### src/rtl/seg7_pkg.sv
`default_nettype none
// ============================================================================
//  Module      : seg7_pkg
//  Description : Shared 7-segment definitions: segment bit positions, the
//                16-entry hex glyph table and the scan FSM state encoding.
//  Revision    : 1.0 - initial release
// ============================================================================
package seg7_pkg;

  // Segment bit positions inside the 7-bit abcdefg vector
  localparam int SEG_A = 6;
  localparam int SEG_B = 5;
  localparam int SEG_C = 4;
  localparam int SEG_D = 3;
  localparam int SEG_E = 2;
  localparam int SEG_F = 1;
  localparam int SEG_G = 0;

  // Hex glyphs, active-high abcdefg; entry k is the pattern for nibble k
  localparam logic [15:0][6:0] HEX_PAT = {
    7'b1000111,  // F
    7'b1001111,  // E
    7'b0111101,  // d
    7'b1001110,  // C
    7'b0011111,  // b
    7'b1110111,  // A
    7'b1111011,  // 9
    7'b1111111,  // 8
    7'b1110000,  // 7
    7'b1011111,  // 6
    7'b1011011,  // 5
    7'b0110011,  // 4
    7'b1111001,  // 3
    7'b1101101,  // 2
    7'b0110000,  // 1
    7'b1111110   // 0
  };

  // Scan FSM state encoding
  typedef enum logic [1:0] {
    IDLE   = 2'd0,
    SETTLE = 2'd1,
    HELD   = 2'd2
  } scan_state_t;

endpackage : seg7_pkg
`default_nettype wire

### src/rtl/seg7_to_hex.sv
`default_nettype none
// ============================================================================
//  Module      : seg7_to_hex
//  Description : Combinational abcdefg -> {valid, nibble} lookup. Patterns
//                outside the hex glyph table report valid=0 and nibble 0.
//  Revision    : 1.0 - initial release
// ============================================================================
module seg7_to_hex
  import seg7_pkg::*;
(
  input  logic [6:0] i_seg,
  output logic       o_valid,
  output logic [3:0] o_nibble
);

  // Search the glyph table; the table has no duplicates so at most one hits
  always_comb begin
    o_valid  = 1'b0;
    o_nibble = 4'h0;
    for (int k = 0; k < 16; k++) begin
      if (i_seg == HEX_PAT[k]) begin
        o_valid  = 1'b1;
        o_nibble = 4'(k);
      end
    end
  end

endmodule : seg7_to_hex
`default_nettype wire

### src/rtl/seg_scan_decoder.sv
`default_nettype none
// ============================================================================
//  Module      : seg_scan_decoder
//  Description : Watches a multiplexed 7-segment bus, captures each digit once
//                its {enable, dp, segments} key has been stable long enough,
//                and publishes the full frame with error flags.
//  Revision    : 1.0 - initial release
// ============================================================================
module seg_scan_decoder
  import seg7_pkg::*;
#(
  parameter int NDIG        = 4,
  parameter int STABLE_CYC  = 4,
  parameter int SEG_ACT_LOW = 0,
  parameter int DIG_ACT_LOW = 0
) (
  input  logic              clk,
  input  logic              rst,
  input  logic [6:0]        seg_in,
  input  logic              dp_in,
  input  logic [NDIG-1:0]   dig_en,
  output logic [4*NDIG-1:0] digits_out,
  output logic [NDIG-1:0]   dp_out,
  output logic              frame_valid,
  output logic              frame_err,
  output logic              pattern_err
);

  localparam int KW = NDIG + 8;
  localparam int CW = (STABLE_CYC < 2) ? 1 : $clog2(STABLE_CYC + 1);
  localparam logic [CW-1:0] c_CNT_LAST  = CW'(STABLE_CYC - 1);
  localparam bit            c_IMMEDIATE = (STABLE_CYC == 1);

  // Normalised, active-high view of the bus
  logic [6:0]      w_seg;
  logic            w_dp;
  logic [NDIG-1:0] w_dig;
  logic [KW-1:0]   w_key;
  logic            w_onehot;

  assign w_seg    = (SEG_ACT_LOW != 0) ? ~seg_in : seg_in;
  assign w_dp     = (SEG_ACT_LOW != 0) ? ~dp_in  : dp_in;
  assign w_dig    = (DIG_ACT_LOW != 0) ? ~dig_en : dig_en;
  assign w_key    = {w_dig, w_dp, w_seg};
  assign w_onehot = (w_dig != '0) && ((w_dig & (w_dig - NDIG'(1))) == '0);

  logic       w_dec_valid;
  logic [3:0] w_dec_nib;

  seg7_to_hex u_dec (
    .i_seg    (w_seg),
    .o_valid  (w_dec_valid),
    .o_nibble (w_dec_nib)
  );

  scan_state_t   r_state, w_state_nxt;
  logic [CW-1:0] r_cnt, w_cnt_nxt;
  logic [KW-1:0] r_key;
  logic          w_latch;
  logic          w_capture;

  // State register, stability counter and latched key
  always_ff @(posedge clk or posedge rst) begin
    if (rst) begin
      r_state <= IDLE;
      r_cnt   <= '0;
      r_key   <= '0;
    end else begin
      r_state <= w_state_nxt;
      r_cnt   <= w_cnt_nxt;
      if (w_latch) r_key <= w_key;
    end
  end

  // Next-state logic: a new one-hot key restarts the count, blanking aborts
  always_comb begin
    w_state_nxt = r_state;
    w_cnt_nxt   = r_cnt;
    w_latch     = 1'b0;
    w_capture   = 1'b0;
    case (r_state)
      IDLE: begin
        w_cnt_nxt = '0;
        if (w_onehot) begin
          w_latch = 1'b1;
          if (c_IMMEDIATE) begin
            w_capture   = 1'b1;
            w_state_nxt = HELD;
          end else begin
            w_cnt_nxt   = CW'(1);
            w_state_nxt = SETTLE;
          end
        end
      end
      SETTLE, HELD: begin
        if (!w_onehot) begin
          w_cnt_nxt   = '0;
          w_state_nxt = IDLE;
        end else if (w_key != r_key) begin
          w_latch = 1'b1;
          if (c_IMMEDIATE) begin
            w_cnt_nxt   = '0;
            w_capture   = 1'b1;
            w_state_nxt = HELD;
          end else begin
            w_cnt_nxt   = CW'(1);
            w_state_nxt = SETTLE;
          end
        end else if (r_state == SETTLE) begin
          if (r_cnt == c_CNT_LAST) begin
            w_cnt_nxt   = '0;
            w_capture   = 1'b1;
            w_state_nxt = HELD;
          end else begin
            w_cnt_nxt = r_cnt + CW'(1);
          end
        end
      end
      default: begin
        w_cnt_nxt   = '0;
        w_state_nxt = IDLE;
      end
    endcase
  end

  logic [4*NDIG-1:0] r_shadow, w_shadow_nxt;
  logic [NDIG-1:0]   r_sdp, w_sdp_nxt;
  logic [NDIG-1:0]   r_mask, w_mask_nxt;
  logic [NDIG-1:0]   r_errmask, w_err_nxt;
  logic              w_publish;

  // Merge the current capture into the shadow frame so publish sees it
  always_comb begin
    w_shadow_nxt = r_shadow;
    w_sdp_nxt    = r_sdp;
    w_mask_nxt   = r_mask;
    w_err_nxt    = r_errmask;
    if (w_capture) begin
      for (int i = 0; i < NDIG; i++) begin
        if (w_dig[i]) begin
          w_shadow_nxt[4*i +: 4] = w_dec_nib;
          w_sdp_nxt[i]           = w_dp;
          w_mask_nxt[i]          = 1'b1;
          w_err_nxt[i]           = ~w_dec_valid;
        end
      end
    end
  end

  assign w_publish = w_capture && (&w_mask_nxt);

  // Shadow frame bookkeeping and published outputs
  always_ff @(posedge clk or posedge rst) begin
    if (rst) begin
      r_shadow    <= '0;
      r_sdp       <= '0;
      r_mask      <= '0;
      r_errmask   <= '0;
      digits_out  <= '0;
      dp_out      <= '0;
      frame_valid <= 1'b0;
      frame_err   <= 1'b0;
      pattern_err <= 1'b0;
    end else begin
      r_shadow    <= w_shadow_nxt;
      r_sdp       <= w_sdp_nxt;
      frame_valid <= w_publish;
      pattern_err <= w_capture & ~w_dec_valid;
      if (w_publish) begin
        digits_out <= w_shadow_nxt;
        dp_out     <= w_sdp_nxt;
        frame_err  <= |w_err_nxt;
        r_mask     <= '0;
        r_errmask  <= '0;
      end else begin
        r_mask    <= w_mask_nxt;
        r_errmask <= w_err_nxt;
      end
    end
  end

endmodule : seg_scan_decoder
`default_nettype wire
### config.mk
export PLATFORM = asap7
export DESIGN_NAME = seg_scan_decoder
export DESIGN_NICKNAME = d
export VERILOG_FILES = /design/src/rtl/seg7_pkg.sv /design/src/rtl/seg7_to_hex.sv /design/src/rtl/seg_scan_decoder.sv
export SDC_FILE = /design/constraint.sdc
export NUM_CORES = 1
export LEC_CHECK = 0
export BUFFER_PORTS_ARGS = -buffer_cell BUFx2_ASAP7_75t_R
export CORE_MARGIN = 0.75
export CORE_UTILIZATION = 35
export CORNER = TC
export DETAILED_ROUTE_END_ITERATION = 16
export SETUP_SLACK_MARGIN = 15.0
export SLEW_MARGIN = 20
export SYNTH_ARGS = -nofsm -noshare
export SYNTH_HDL_FRONTEND = slang
export SYNTH_SLANG_ARGS = --single-unit
### constraint.sdc
# times in ps, capacitances in fF
create_clock -name clk -period 335 [get_ports clk]
set_clock_uncertainty 10 [all_clocks]
set_input_delay 33.5 -clock clk [delete_from_list [all_inputs] [get_ports clk]]
set_output_delay 33.5 -clock clk [all_outputs]
set_load 2 [all_outputs]
==> results of run 1 <==
## flip-flops by register name (all words and copies together), names as in the netlist
register,flops
digits_out,16
dp_out,4
frame_err,1
frame_valid,1
pattern_err,1
r_cnt,3
r_errmask,4
r_key,12
r_mask,4
r_sdp,4
r_shadow,16
r_state,2
## cell families after synthesis
group	count (synthesis)	share of synthesized area
other	1	0.000761
AND/OR/NAND/NOR	137	0.245
XOR/XNOR	13	0.0385
buffers and inverters	68	0.0875
adder cells (fa/ha/maj)	1	0.00228
AO/OA/AOI/OAI	89	0.178
flip-flops	68	0.448
## power by group
part	switching, mW	leakage [nW]	internal [mW]
sequential	0.00803	13.2	0.209
clock	0.0862	2.37	0.0962
combinational	0.0569	50.3	0.0588
total	0.151	65.9	0.364
## metrics by stage
step / setup WS (ps) / std cells
floorplan: 12.5 / 444
global placement: 4.19 / 576
detailed placement: 1.71 / 576
CTS: 4.38 / 620
global route: -7.84 / 630
finish: -1.17 / 630
## repair_timing
action	4_1_cts	5_1_grt
hold buffers	9	0
resized for setup	21	31
setup buffers	15	7
cloned	4	3
setup endpoints to repair	24	41
hold endpoints to repair	76	0
pin swaps	9	20
## area by class of cell
type	instances	area [sq um]
fill	823	88.9
multi-input combinational	240	28.4
clock buffer	14	1.72
timing repair buffer	100	9.77
tie	68	2.97
inverter	44	1.94
sequential	68	25.8
tap	94	2.74
clock inverter	2	0.175
## routing by layer
layer / up-vias / part of all wire / wire length [microns] / GRT usage
M3: 167 / 0.49 / 548 / 0.132
M2: 2251 / 0.41 / 462 / 0.166
M4: 32 / 0.062 / 69 / 0.0150
M7: - / 0 / 0 / 0
M5: 0 / 0.032 / 36 / 0.0287
M6: 0 / 0 / 0 / 0
M1: 1487 / - / - / -
## placed cells by master (no fill, tap or decap), types with 2 or more instances in the layout
cell / Yosys / layout
BUFx4: 0 / 10
NAND3x1: 2 / 2
NAND2x1: 22 / 10
OR2x2: 3 / 2
NOR2x1: 33 / 20
XOR2x2: 4 / 4
BUFx12f: 4 / 5
AND3x1: 13 / 13
BUFx8: 0 / 3
OR5x1: 3 / 3
AND2x2: 19 / 18
NAND2x2: 0 / 12
AND5x1: 5 / 5
BUFx2: 5 / 46
INVx1: 44 / 43
NOR2x2: 0 / 13
AO21x1: 10 / 10
AND4x1: 15 / 14
OA31x2: 2 / 2
NOR3x1: 3 / 3
OA21x2: 27 / 27
AND4x2: 3 / 4
XOR2x1: 9 / 9
AO21x2: 16 / 16
BUFx3: 8 / 34
AO31x2: 2 / 2
TIEHIx1: 1 / 68
AOI21x1: 20 / 20
NAND3x2: 4 / 4
DFFASRHQNx1: 68 / 68
BUFx4f: 1 / 3
OA22x2: 3 / 3
OR4x1: 4 / 4
AND3x4: 2 / 3
OR3x1: 3 / 3
AND2x4: 1 / 2
BUFx6f: 6 / 12
OAI21x1: 5 / 5
## worst max-delay path by stage
stage | startpoint | end | slack, ps
2_1_floorplan | r_key[4] | r_key[10] | 12
3_3_place_gp | r_key[7] | digits_out[9] | 4
3_5_place_dp | r_key[5] | frame_err | 2
4_1_cts | r_key[4] | frame_err | 4
5_1_grt | r_key[4] | frame_err | -8
6_report | r_key[4] | frame_err | -1
## worst register-to-register path, stage delays in order, from the launching register on
cell and delay (ps):
DFFASRHQNx1 66, XOR2x2 42, AND4x1 35, AND4x2 44, BUFx6f 29, NAND3x2 20
OA21x2 31, NAND2x1 16, OA31x2 28
==> summary.txt, run 1 <==
Status
  – Outcome: finished, violations left
  – Failing checks: setup timing

Yosys
  – Top_reg_cell synth: DFFASRHQNx1
  – Top-area cell type share of the netlist area: 0.448
  – Synth area leader: DFFASRHQNx1
  – Mean post-synth cell area: 0.153 sq um
  – Synth top area cells: DFFASRHQNx1 45%, NOR2x1 5.0%, OA21x2 4.8%
  – Yosys Warn Count: 1
  – Count leader, synth: DFFASRHQNx1
  – Synth Register Bits: 68
  – Ys async rst share: 1.00
  – Post-synth cell types: 40
  – Top cell types by occurrence after synthesis: 68 x DFFASRHQNx1, 44 x INVx1, 33 x NOR2x1, 27 x OA21x2, 22 x NAND2x1
  – Post-Syn Instances: 377
  – Post-synthesis sequential area ratio: 0.448
  – Post-Syn Area: 57.5 sq um

Timing
  – Setup Viol. Count Final: 3
  – Measured slew at the worst slew-check pin: 124 ps
  – Final worst-path cycle share: 1.00
  – Hold Slack: 3.86 ps
  – Hold Vio Cnt, Final: 0
  – Fmax: 2.97 GHz
  – Slew Viols, Final: 0
  – Worst slew margin: 0.611
  – Final worst-path setup slack: -1.17 ps
  – Final min period: 336 ps
  – Fin Setup TNS: -1.57 ps
  – RSZ-0062 raised after global routing: true

Clocking
  – CTS tree: done
  – Root buf cell: BUFx4
  – Clk slew on worst S/H paths: 22 ps
  – Latest clock arrival within the worst-skew pair: 64 ps
  – Num CTS Buffers: 9
  – Clock sinks: 68
  – Max H-tree Level: 3
  – Clk buf depth: 2

Worst setup path
  – CP max stage delay: 66 ps
  – Arrival time of the worst setup path: 373 ps
  – WP depth: 8
  – Crit Reg-Reg Startpoint: r_key[4]
  – Worst Reg-to-Reg Cells: 8
  – Reg-to-reg setup timing slack: -1 ps
  – Reg-to-reg endpoint: frame_err
  – Critical path, cell by cell: XOR2x2, AND4x1, AND4x2, BUFx6f, NAND3x2, OA21x2, NAND2x1, OA31x2
  – CP max-delay cell: DFFASRHQNx1
  – Crit path buf inv count: 1
  – Critical Path Fanout Max: 7
  – WS Path Type: reg -> reg
  – Top Family by Delay on Critical Path: simple AND/OR/NAND/NOR gates
  – Critical Path Source Type: flop
  – Crit end category: flop
  – CP Data Required Time: 372 ps

Route
  – DRT iter0 DRCs: 81
  – Drt first pass iters: 2
  – DRT Wirelength: 1120 microns
  – # DRC: 0
  – Drt via density: 6.25
  – Post-route ant nets: 0
  – Vias: 3937
  – WL/cell: 1.77 microns

Die
  – Total core area: 162 sq um
  – Num rows: 47
  – I/O pin count: 37
  – Die Width: 14.3 microns
  – Die Y: 14.3 microns
  – Full die area: 205 sq um
  – Initial Util: 0.354

Placement
  – PortBufs: 36
  – Area post-placement: 65.5 sq um
  – RD Place Congestion: 0.568
  – Detailed Place HPWL: 760 microns

GRT
  – All-layer global routing usage: 0.0696
  – Largest net degree at the start of global routing: 69
  – First-pass GRT wire length: 1830 microns
  – Gr ovfl total: 0
  – Number of global-route vias before repair: 3736

Layout
  – Share of post-route cells with drive strength above 1: 0.435
  – Final Cell Area: 73.5 sq um
  – Synth-to-layout area growth: 27.8%
  – Core Util, Final: 0.452
  – Layout Nets: 545
  – Ant. Diodes: 0

Pwr
  – Tot Pwr: 0.515 mW
  – P_leak: 65.9 nW
  – Worst vdd ir: 2.02 mV
  – PwrDens: 7010 mW/mm^2

Worst hold path
  – Hold Crit Class: in -> async

Flow run
  – Max Cap Viol: 0
(Power assumes the default switching activity.)
==> run 2: changes to the inputs <==
--- a/config.mk
+++ b/config.mk
@@ -5,6 +5,7 @@
 export SDC_FILE = /design/constraint.sdc
 export NUM_CORES = 1
 export LEC_CHECK = 0
+export ABC_AREA = 1
 export BUFFER_PORTS_ARGS = -buffer_cell BUFx2_ASAP7_75t_R
 export CORE_MARGIN = 0.75
 export CORE_UTILIZATION = 35
==> run 2 against run 1 <==
  * The flow still finishes with violations (setup timing)
  * Sequential share of layout area is 2.1 points lower
  * Sequential cell count stayed put
  * Via count rose by 4.9%
==> summary.txt, run 2 <==
Worst setup path
  – CP Data Required Time: 371 ps (about the same)
  – Critical Path Fanout Max: 11 (+4)
  – Top cell by count, worst path: NAND2x1
  – Critical path, cell by cell: XOR2x2, NAND2x1, NOR2x1, NAND3x2, NOR3x2, AOI21x1, NOR3x2, NAND2x2, BUFx6f, NAND2x1, NAND2x1
  – Critical Path Source Type: flop
  – CP max-delay cell: DFFASRHQNx1
  – Crit path buf inv count: 1 (unchanged)
  – WS Path Type: reg -> reg
  – CP max stage delay: 66 ps (about the same)
  – Top Family by Delay on Critical Path: simple AND/OR/NAND/NOR gates
  – Arrival time of the worst setup path: 377 ps (+4 ps)
  – Crit end category: flop

Pwr
  – P_leak: 64.7 nW (-1.9%)
  – Worst vdd ir: 2.91 mV (+44%)
  – PwrDens: 8320 mW/mm^2 (+19%)
  – Tot Pwr: 0.649 mW (+26%)
  – Clock power frac: 0.244 (-0.110)
  – Sw Pwr: 0.224 mW (+48%)
  – Combinational power share: 0.412 (+0.187)
  – Internal power: 0.425 mW (+17%)
  – Share of power burned in registers: 0.344 (-0.077)
  – Sw frac: 0.346 (+0.0519)

GRT
  – Gr ovfl total: 0 (unchanged)
  – First-pass GRT wire length: 1820 microns (-0.82%)
  – Largest net degree at the start of global routing: 51 (-26%)
  – All-layer global routing usage: 0.0663 (-0.00327)
  – Number of global-route vias before repair: 3837 (+2.7%)

Layout
  – Ant. Diodes: 0 (unchanged)
  – Synth-to-layout area growth: 29.3%
  – Layout Nets: 624 (+14%)
  – Register area: 25.8 sq um (unchanged)
  – Commonest non-fill, non-tap cell in the layout: NAND2x1
  – Biggest regs: digits_out (16), r_shadow (16), r_key (12)
  – Area of the multi-input gates: 31.4 sq um (+11%)
  – Number of fillers in the final layout: 897 (+9.0%)
  – Share of post-route cells with drive strength above 1: 0.311 (-0.124)
  – Commonest non-fill, non-tap cells in the layout: 70 x NAND2x1, 68 x DFFASRHQNx1, 68 x TIEHIx1

Yosys
  – Mean post-synth cell area: 0.142 sq um (-7.1%)
  – Synth top area cells: DFFASRHQNx1 43%, NAND2x1 11%, NOR2x1 8.4%
  – Post-synthesis compound-gate area fraction: 0.129 (-0.0485)
  – Post-synthesis sequential area ratio: 0.427 (-0.0213)
  – Ys async rst share: 1.00 (unchanged)
  – Post-synth cell types: 29 (-28%)
  – Synth Register Bits: 68 (unchanged)
  – Post-Syn Area: 60.4 sq um (+5.0%)
  – Simple-gate share of the synthesized area: 0.331 (+0.0857)
  – Top_reg_cell synth: DFFASRHQNx1
  – Top-area cell type share of the netlist area: 0.427 (-0.0213)
  – Count leader, synth: NAND2x1
  – Adder-Cell Fraction of Synth Area: 0 (-0.00228)
  – Post-synthesis xor/xnor area fraction: 0.0478 (+0.00927)
  – Yosys Warn Count: 1 (unchanged)
  – Top cell types by occurrence after synthesis: 78 x NAND2x1, 68 x DFFASRHQNx1, 58 x NOR2x1, 50 x INVx1, 34 x AO21x1
  – Synth area leader: DFFASRHQNx1
  – Largest family of logic cells by synthesized area: simple AND/OR/NAND/NOR gates
  – Post-Syn Instances: 426 (+13%)

Clocking
  – Clk buf depth: 2 (unchanged)
  – CTS tree: done
  – Max H-tree Level: 3 (unchanged)
  – Root buf cell: BUFx4
  – Latest clock arrival within the worst-skew pair: 64 ps (about the same)
  – Clock sinks: 68 (unchanged)
  – Clk slew on worst S/H paths: 22 ps (about the same)
  – Num CTS Buffers: 9 (unchanged)

Die
  – Full die area: 214 sq um (+4.5%)
  – Die Width: 14.6 microns (+2.2%)
  – Num rows: 48 (+2.1%)
  – I/O pin count: 37 (unchanged)
  – Total core area: 170 sq um (+4.7%)
  – Initial Util: 0.355 (+0.000952)
  – Die Y: 14.6 microns (+2.2%)

Timing
  – Final worst-path cycle share: 1.02 (+0.0142)
  – Fmax: 2.93 GHz (-1.4%)
  – Measured slew at the worst slew-check pin: 98.8 ps (-25.6 ps)
  – Final min period: 341 ps (+4.76 ps)
  – Fin Setup TNS: -75.8 ps (-74.3 ps)
  – Final worst-path setup slack: -5.93 ps (-4.76 ps)
  – Hold Vio Cnt, Final: 0 (unchanged)
  – Setup Viol. Count Final: 26 (+23)
  – Hold Slack: 4.72 ps (+0.869 ps)
  – RSZ-0062 raised after global routing: true
  – Worst slew margin: 0.691 (+0.0800)
  – Slew Viols, Final: 0 (unchanged)

Route
  – Drt via density: 5.82 (-6.9%)
  – DRT iter0 DRCs: 105 (+30%)
  – Post-route ant nets: 0 (unchanged)
  – WL/cell: 1.55 microns (-13%)
  – # DRC: 0 (unchanged)
  – Vias: 4129 (+4.9%)
  – Drt first pass iters: 3 (+1)
  – DRT Wirelength: 1100 microns (-1.5%)

Flow run
  – Max Cap Viol: 0 (unchanged)

Worst hold path
  – Hold Crit Class: in -> reg

Placement
  – PortBufs: 36 (unchanged)
  – Detailed Place HPWL: 822 microns (+8.2%)
  – RD Place Congestion: 0.546 (-3.9%)

Status
  – Failing checks: setup timing
  – Outcome: finished, violations left
==> run 2: cell types whose count changed in the layout (fill, tap and decap cells not counted), moves of 15 or more <==
cell     before  now
AO21x1       10   34
AO21x2       16    0
AOI21x1      20    5
BUFx3        34   60
NAND2x1      10   70
NAND3x1       2   24
NOR2x1       20   57
OA21x2       27    5
OAI21x1       5   28
==> run 2: final timing paths <==
check,slack [ps],to,cells past startpoint,from
worst min register to register,51,r_cnt[2],1,r_cnt[2]
worst min-delay path,5,r_key[5],3,seg_in[5]
max in group asynchronous,207,r_errmask[2],5,rst
worst max-delay path,-6,digits_out[3],11,r_key[4]
min in group asynchronous,9,digits_out[3],4,rst
worst max register to register,-6,digits_out[3],11,r_key[4]
==> run 2: what timing repair did <==
item / 4_1_cts / 5_1_grt
gates cloned: 1 / 2
gates resized for setup: 8 / 10
pin swaps: 9 / 8
hold buffers: 9 / 2
endpoints found under the hold margin: 24 / 2
endpoints found under the setup margin: 32 / 50
setup buffers: 4 / 3
==> run 2: power groups by stage <==
stage          clock (mW)  combinational, mW  sequential (mW)
2_1_floorplan           0              0.170            0.233
3_3_place_gp            0              0.254            0.229
3_5_place_dp            0              0.256            0.230
4_1_cts             0.161              0.264            0.224
5_1_grt             0.169              0.278            0.224
6_report            0.158              0.268            0.223
==> run 2: final cells by class <==
class                   count  share of cell area
clock buffers              12              0.0162
repair buffers            124               0.143
well taps                  96              0.0359
tie cells                  68              0.0381
flip-flops and latches     68               0.330
clock inverters             3             0.00336
multi-input cells         287               0.402
inverters                  52              0.0312
==> run 2: through the flow <==
| step | instances | worst slack (ps) | util | cell area (sq um) |
|---|---|---|---|---|
| global placement | 674 | -3.93 | 0.436 | 74.1 |
| CTS | 703 | -5.87 | 0.453 | 77.1 |
| detailed placement | 674 | -10.6 | 0.436 | 74.1 |
| global route | 710 | -20.5 | 0.459 | 78.1 |
| floorplan | 493 | -29.3 | - | 63.7 |
| finish | 710 | -5.93 | 0.459 | 78.1 |
==> run 2: metal layers <==
metal	part of all wire	routed length (microns)	GRT usage	up-vias
M6	0	0	0	0
M7	0	0	0	-
M3	0.48	532	0.127	134
M5	0.033	36	0.0285	0
M2	0.43	470	0.155	2325
M1	-	-	-	1636
M4	0.055	60	0.0151	34
==> run 2: logic make-up after synthesis <==
kind of cell,after synthesis
compound gates,75
xor+xnor,18
buf+inv,70
flops,68
other cells,1
simple gates,194
==> run 2: tightest hold or removal path: stages <==
cell and delay [ps]:
BUFx2 15, BUFx2 22, AO21x1 23
==> run 3: changes to the inputs <==
--- a/config.mk
+++ b/config.mk
@@ -6,7 +6,9 @@
 export NUM_CORES = 1
 export LEC_CHECK = 0
 export ABC_AREA = 1
+export ABC_CLOCK_PERIOD_IN_PS = 335
 export BUFFER_PORTS_ARGS = -buffer_cell BUFx2_ASAP7_75t_R
+export CORE_ASPECT_RATIO = 0.9
 export CORE_MARGIN = 0.75
 export CORE_UTILIZATION = 35
 export CORNER = TC
==> constraint.sdc (replaced) <==
# times in ps, capacitances in fF
create_clock -name clk -period 335 [get_ports clk]
set_clock_uncertainty 10 [all_clocks]
set_input_delay 67 -clock clk [delete_from_list [all_inputs] [get_ports clk]]
set_output_delay 67 -clock clk [all_outputs]
set_load 2 [all_outputs]
==> run 3 against run 2 <==
  * Global-route usage rose by 0.19 points
  * Non-clock buffer count rose by 21
  * Wire length rose by 2.6%
  * Largest power group unchanged
  * Sequential cell count did not move
  * Sequential power is essentially flat
  * Via count rose by 1.7%
  * Critical endpoint is now digits_out[2]
  * The flow still finishes with violations (setup timing)
==> summary.txt, run 3 (same netlist as run 2, synthesis figures left out) <==
Layout
  – Synth-to-layout area growth: 35.4%
  – Layout Nets: 645 (+3.4%)
  – Share of post-route cells with drive strength above 1: 0.379 (+0.0679)
  – Ant. Diodes: 0 (unchanged)
  – Final Cell Area: 81.7 sq um (+4.7%)
  – Commonest non-fill, non-tap cells in the layout: 95 x BUFx3, 68 x DFFASRHQNx1, 68 x TIEHIx1
  – Commonest non-fill, non-tap cell in the layout: BUFx3
  – Number of fillers in the final layout: 856 (-4.6%)
  – Biggest regs: digits_out (16), r_shadow (16), r_key (12)

Timing
  – Fmax: 2.85 GHz (-3.0%)
  – Worst slew margin: 0.532 (-0.159)
  – Final min period: 351 ps (+10.4 ps)
  – Measured slew at the worst slew-check pin: 150 ps (+50.9 ps)
  – Fin Setup TNS: -313 ps (-238 ps)
  – Final worst-path setup slack: -16.4 ps (-10.4 ps)
  – Setup Viol. Count Final: 29 (+12%)
  – Final worst-path cycle share: 1.05 (+0.0311)
  – Hold Vio Cnt, Final: 0 (unchanged)
  – RSZ-0062 raised after global routing: true
  – Slew Viols, Final: 0 (unchanged)

Die
  – Full die area: 214 sq um (about the same)
  – Total core area: 168 sq um (-1.2%)
  – Initial Util: 0.359 (+0.00444)
  – Die Y: 14.0 microns (-4.6%)
  – Die Width: 15.3 microns (+4.9%)
  – I/O pin count: 37 (unchanged)
  – Num rows: 45 (-6.3%)

Route
  – Vias: 4200 (+1.7%)
  – # DRC: 0 (unchanged)
  – Drt first pass iters: 2 (-1)
  – WL/cell: 1.56 microns (+0.37%)
  – Drt via density: 5.79 (-0.52%)
  – DRT Wirelength: 1130 microns (+2.6%)
  – Post-route ant nets: 0 (unchanged)
  – DRT iter0 DRCs: 73 (-30%)

Placement
  – Area post-placement: 77.5 sq um (+4.6%)
  – PortBufs: 36 (unchanged)
  – Detailed Place HPWL: 852 microns (+3.7%)
  – RD Place Congestion: 0.521 (-4.5%)

Worst setup path
  – Reg-to-reg setup timing slack: -16 ps (-10 ps)
  – CP Data Required Time: 371 ps (about the same)
  – Reg-to-reg endpoint: digits_out[2]
  – WS Path Type: reg -> reg
  – Worst Reg-to-Reg Cells: 11 (unchanged)
  – Critical Path Fanout Max: 17 (+6)
  – Crit end category: flop
  – Arrival time of the worst setup path: 387 ps (+10 ps)
  – Crit Reg-Reg Startpoint: r_key[11]
  – Critical Path Source Type: flop

GRT
  – GR M4 Demand/Resource: 0.0249 (+0.00971)
  – Gr ovfl total: 0 (unchanged)
  – Largest net degree at the start of global routing: 32 (-37%)
  – M3 usage: 0.125 (-0.00263)
  – First-pass GRT wire length: 1860 microns (+2.6%)
  – M2 GRT Util: 0.167 (+0.0116)
  – Most Used Layer, Global Route: M2
  – All-layer global routing usage: 0.0682 (+0.00188)
  – Number of global-route vias before repair: 3992 (+4.0%)

Worst hold path
  – Hold Crit Class: in -> reg
  – Worst Hold Path Cells: 2 (-1)
  – Hold Path End: r_key[1]
  – Hold path startpoint: seg_in[1]

Clocking
  – Max H-tree Level: 3 (unchanged)
  – Root buf cell: BUFx4
  – Clock sinks: 68 (unchanged)
  – Clk buf depth: 2 (unchanged)
  – Latest clock arrival within the worst-skew pair: 65 ps (+2 ps)
  – Clk slew on worst S/H paths: 24 ps (about the same)
  – Num CTS Buffers: 9 (unchanged)
  – CTS tree: done

Pwr
  – PwrDens: 8310 mW/mm^2 (about the same)
  – Worst vdd ir: 2.88 mV (-1.1%)
  – Clock power frac: 0.244 (about the same)
  – Sw Pwr: 0.241 mW (+7.6%)
  – Share of power burned in registers: 0.328 (-0.016)
  – P_leak: 72.4 nW (+12%)
  – Tot Pwr: 0.679 mW (+4.6%)
  – Sw frac: 0.355 (+0.00974)
  – Combinational power share: 0.428 (+0.016)
  – Internal power: 0.438 mW (+3.1%)

Status
  – Failing checks: setup timing
  – Outcome: finished, violations left

Flow run
  – Max Cap Viol: 0 (unchanged)
==> run 3: cell count changes in the layout (fill, tap and decap cells not counted), sizes merged <==
| cell | previous run | this run |
|---|---|---|
| BUF | 136 | 156 |
| INV | 55 | 57 |
==> run 3: layout make-up <==
| type | count | area, sq um | share of cell area |
|---|---|---|---|
| repair buffers | 145 | 13.3 | 0.163 |
| well taps | 90 | 2.62 | 0.0321 |
| flip-flops and latches | 68 | 25.8 | 0.315 |
| inverters | 52 | 2.43 | 0.0298 |
| clock buffers | 11 | 1.20 | 0.0146 |
| tie cells | 68 | 2.97 | 0.0364 |
| clock inverters | 5 | 0.423 | 0.00517 |
| multi-input cells | 287 | 33.0 | 0.403 |
==> run 3: worst max-delay path, cell delays in order (launching register included) <==
cell and delay [ps]:
DFFASRHQNx1 67, XOR2x2 37, NAND2x1 13, NOR2x1 19, NAND3x2 24, NOR3x2 23
AOI21x1 26, NOR3x2 25, NAND2x2 21, BUFx24 33, NAND2x2 12, NAND2x1 11
==> run 3: what timing repair did <==
action                     in CTS  in global routing
setup endpoints to repair      45                 57
hold buffers                    0                  0
pin swaps                       8                 15
setup buffers                   4                  6
resized for setup               6                 29
gates cloned                    0                  2
==> run 3: worst max path at each step <==
stage,start,end,slack [ps],depth (start not counted)
6_report,r_key[11],digits_out[2],-16,11
5_1_grt,r_key[11],digits_out[2],-30,11
4_1_cts,r_key[11],digits_out[2],-15,11
3_5_place_dp,dig_en[3],digits_out[13],-41,11
3_3_place_gp,dig_en[3],digits_out[2],-40,11
2_1_floorplan,seg_in[3],digits_out[0],-42,12
==> run 3: power by group through the flow <==
stage                     sequential [mW]  combinational [mW]  clock, mW
final                               0.223               0.291      0.166
after global routing                0.224               0.303      0.176
after CTS                           0.223               0.272      0.167
after detailed placement            0.229               0.264          0
after global placement              0.229               0.262          0
after floorplan                     0.233               0.173          0
==> run 3: metrics by stage <==
stage / cells / setup WS, ps / hold slack (ps) / utilization
final: 726 / -16.4 / 15.0 / 0.487
after floorplan: 493 / -41.6 / 49.3 / -
after CTS: 718 / -14.9 / 12.9 / 0.474
after global routing: 726 / -30.5 / 11.2 / 0.487
after detailed placement: 698 / -40.9 / 56.5 / 0.462
after global placement: 698 / -40.1 / 56.4 / 0.462
==> run 3: per-layer routing <==
metal	vias up	wire length, microns
M3	144	542
M1	1679	-
M5	0	28
M2	2347	478
M7	-	0
M4	30	79
M6	0	0
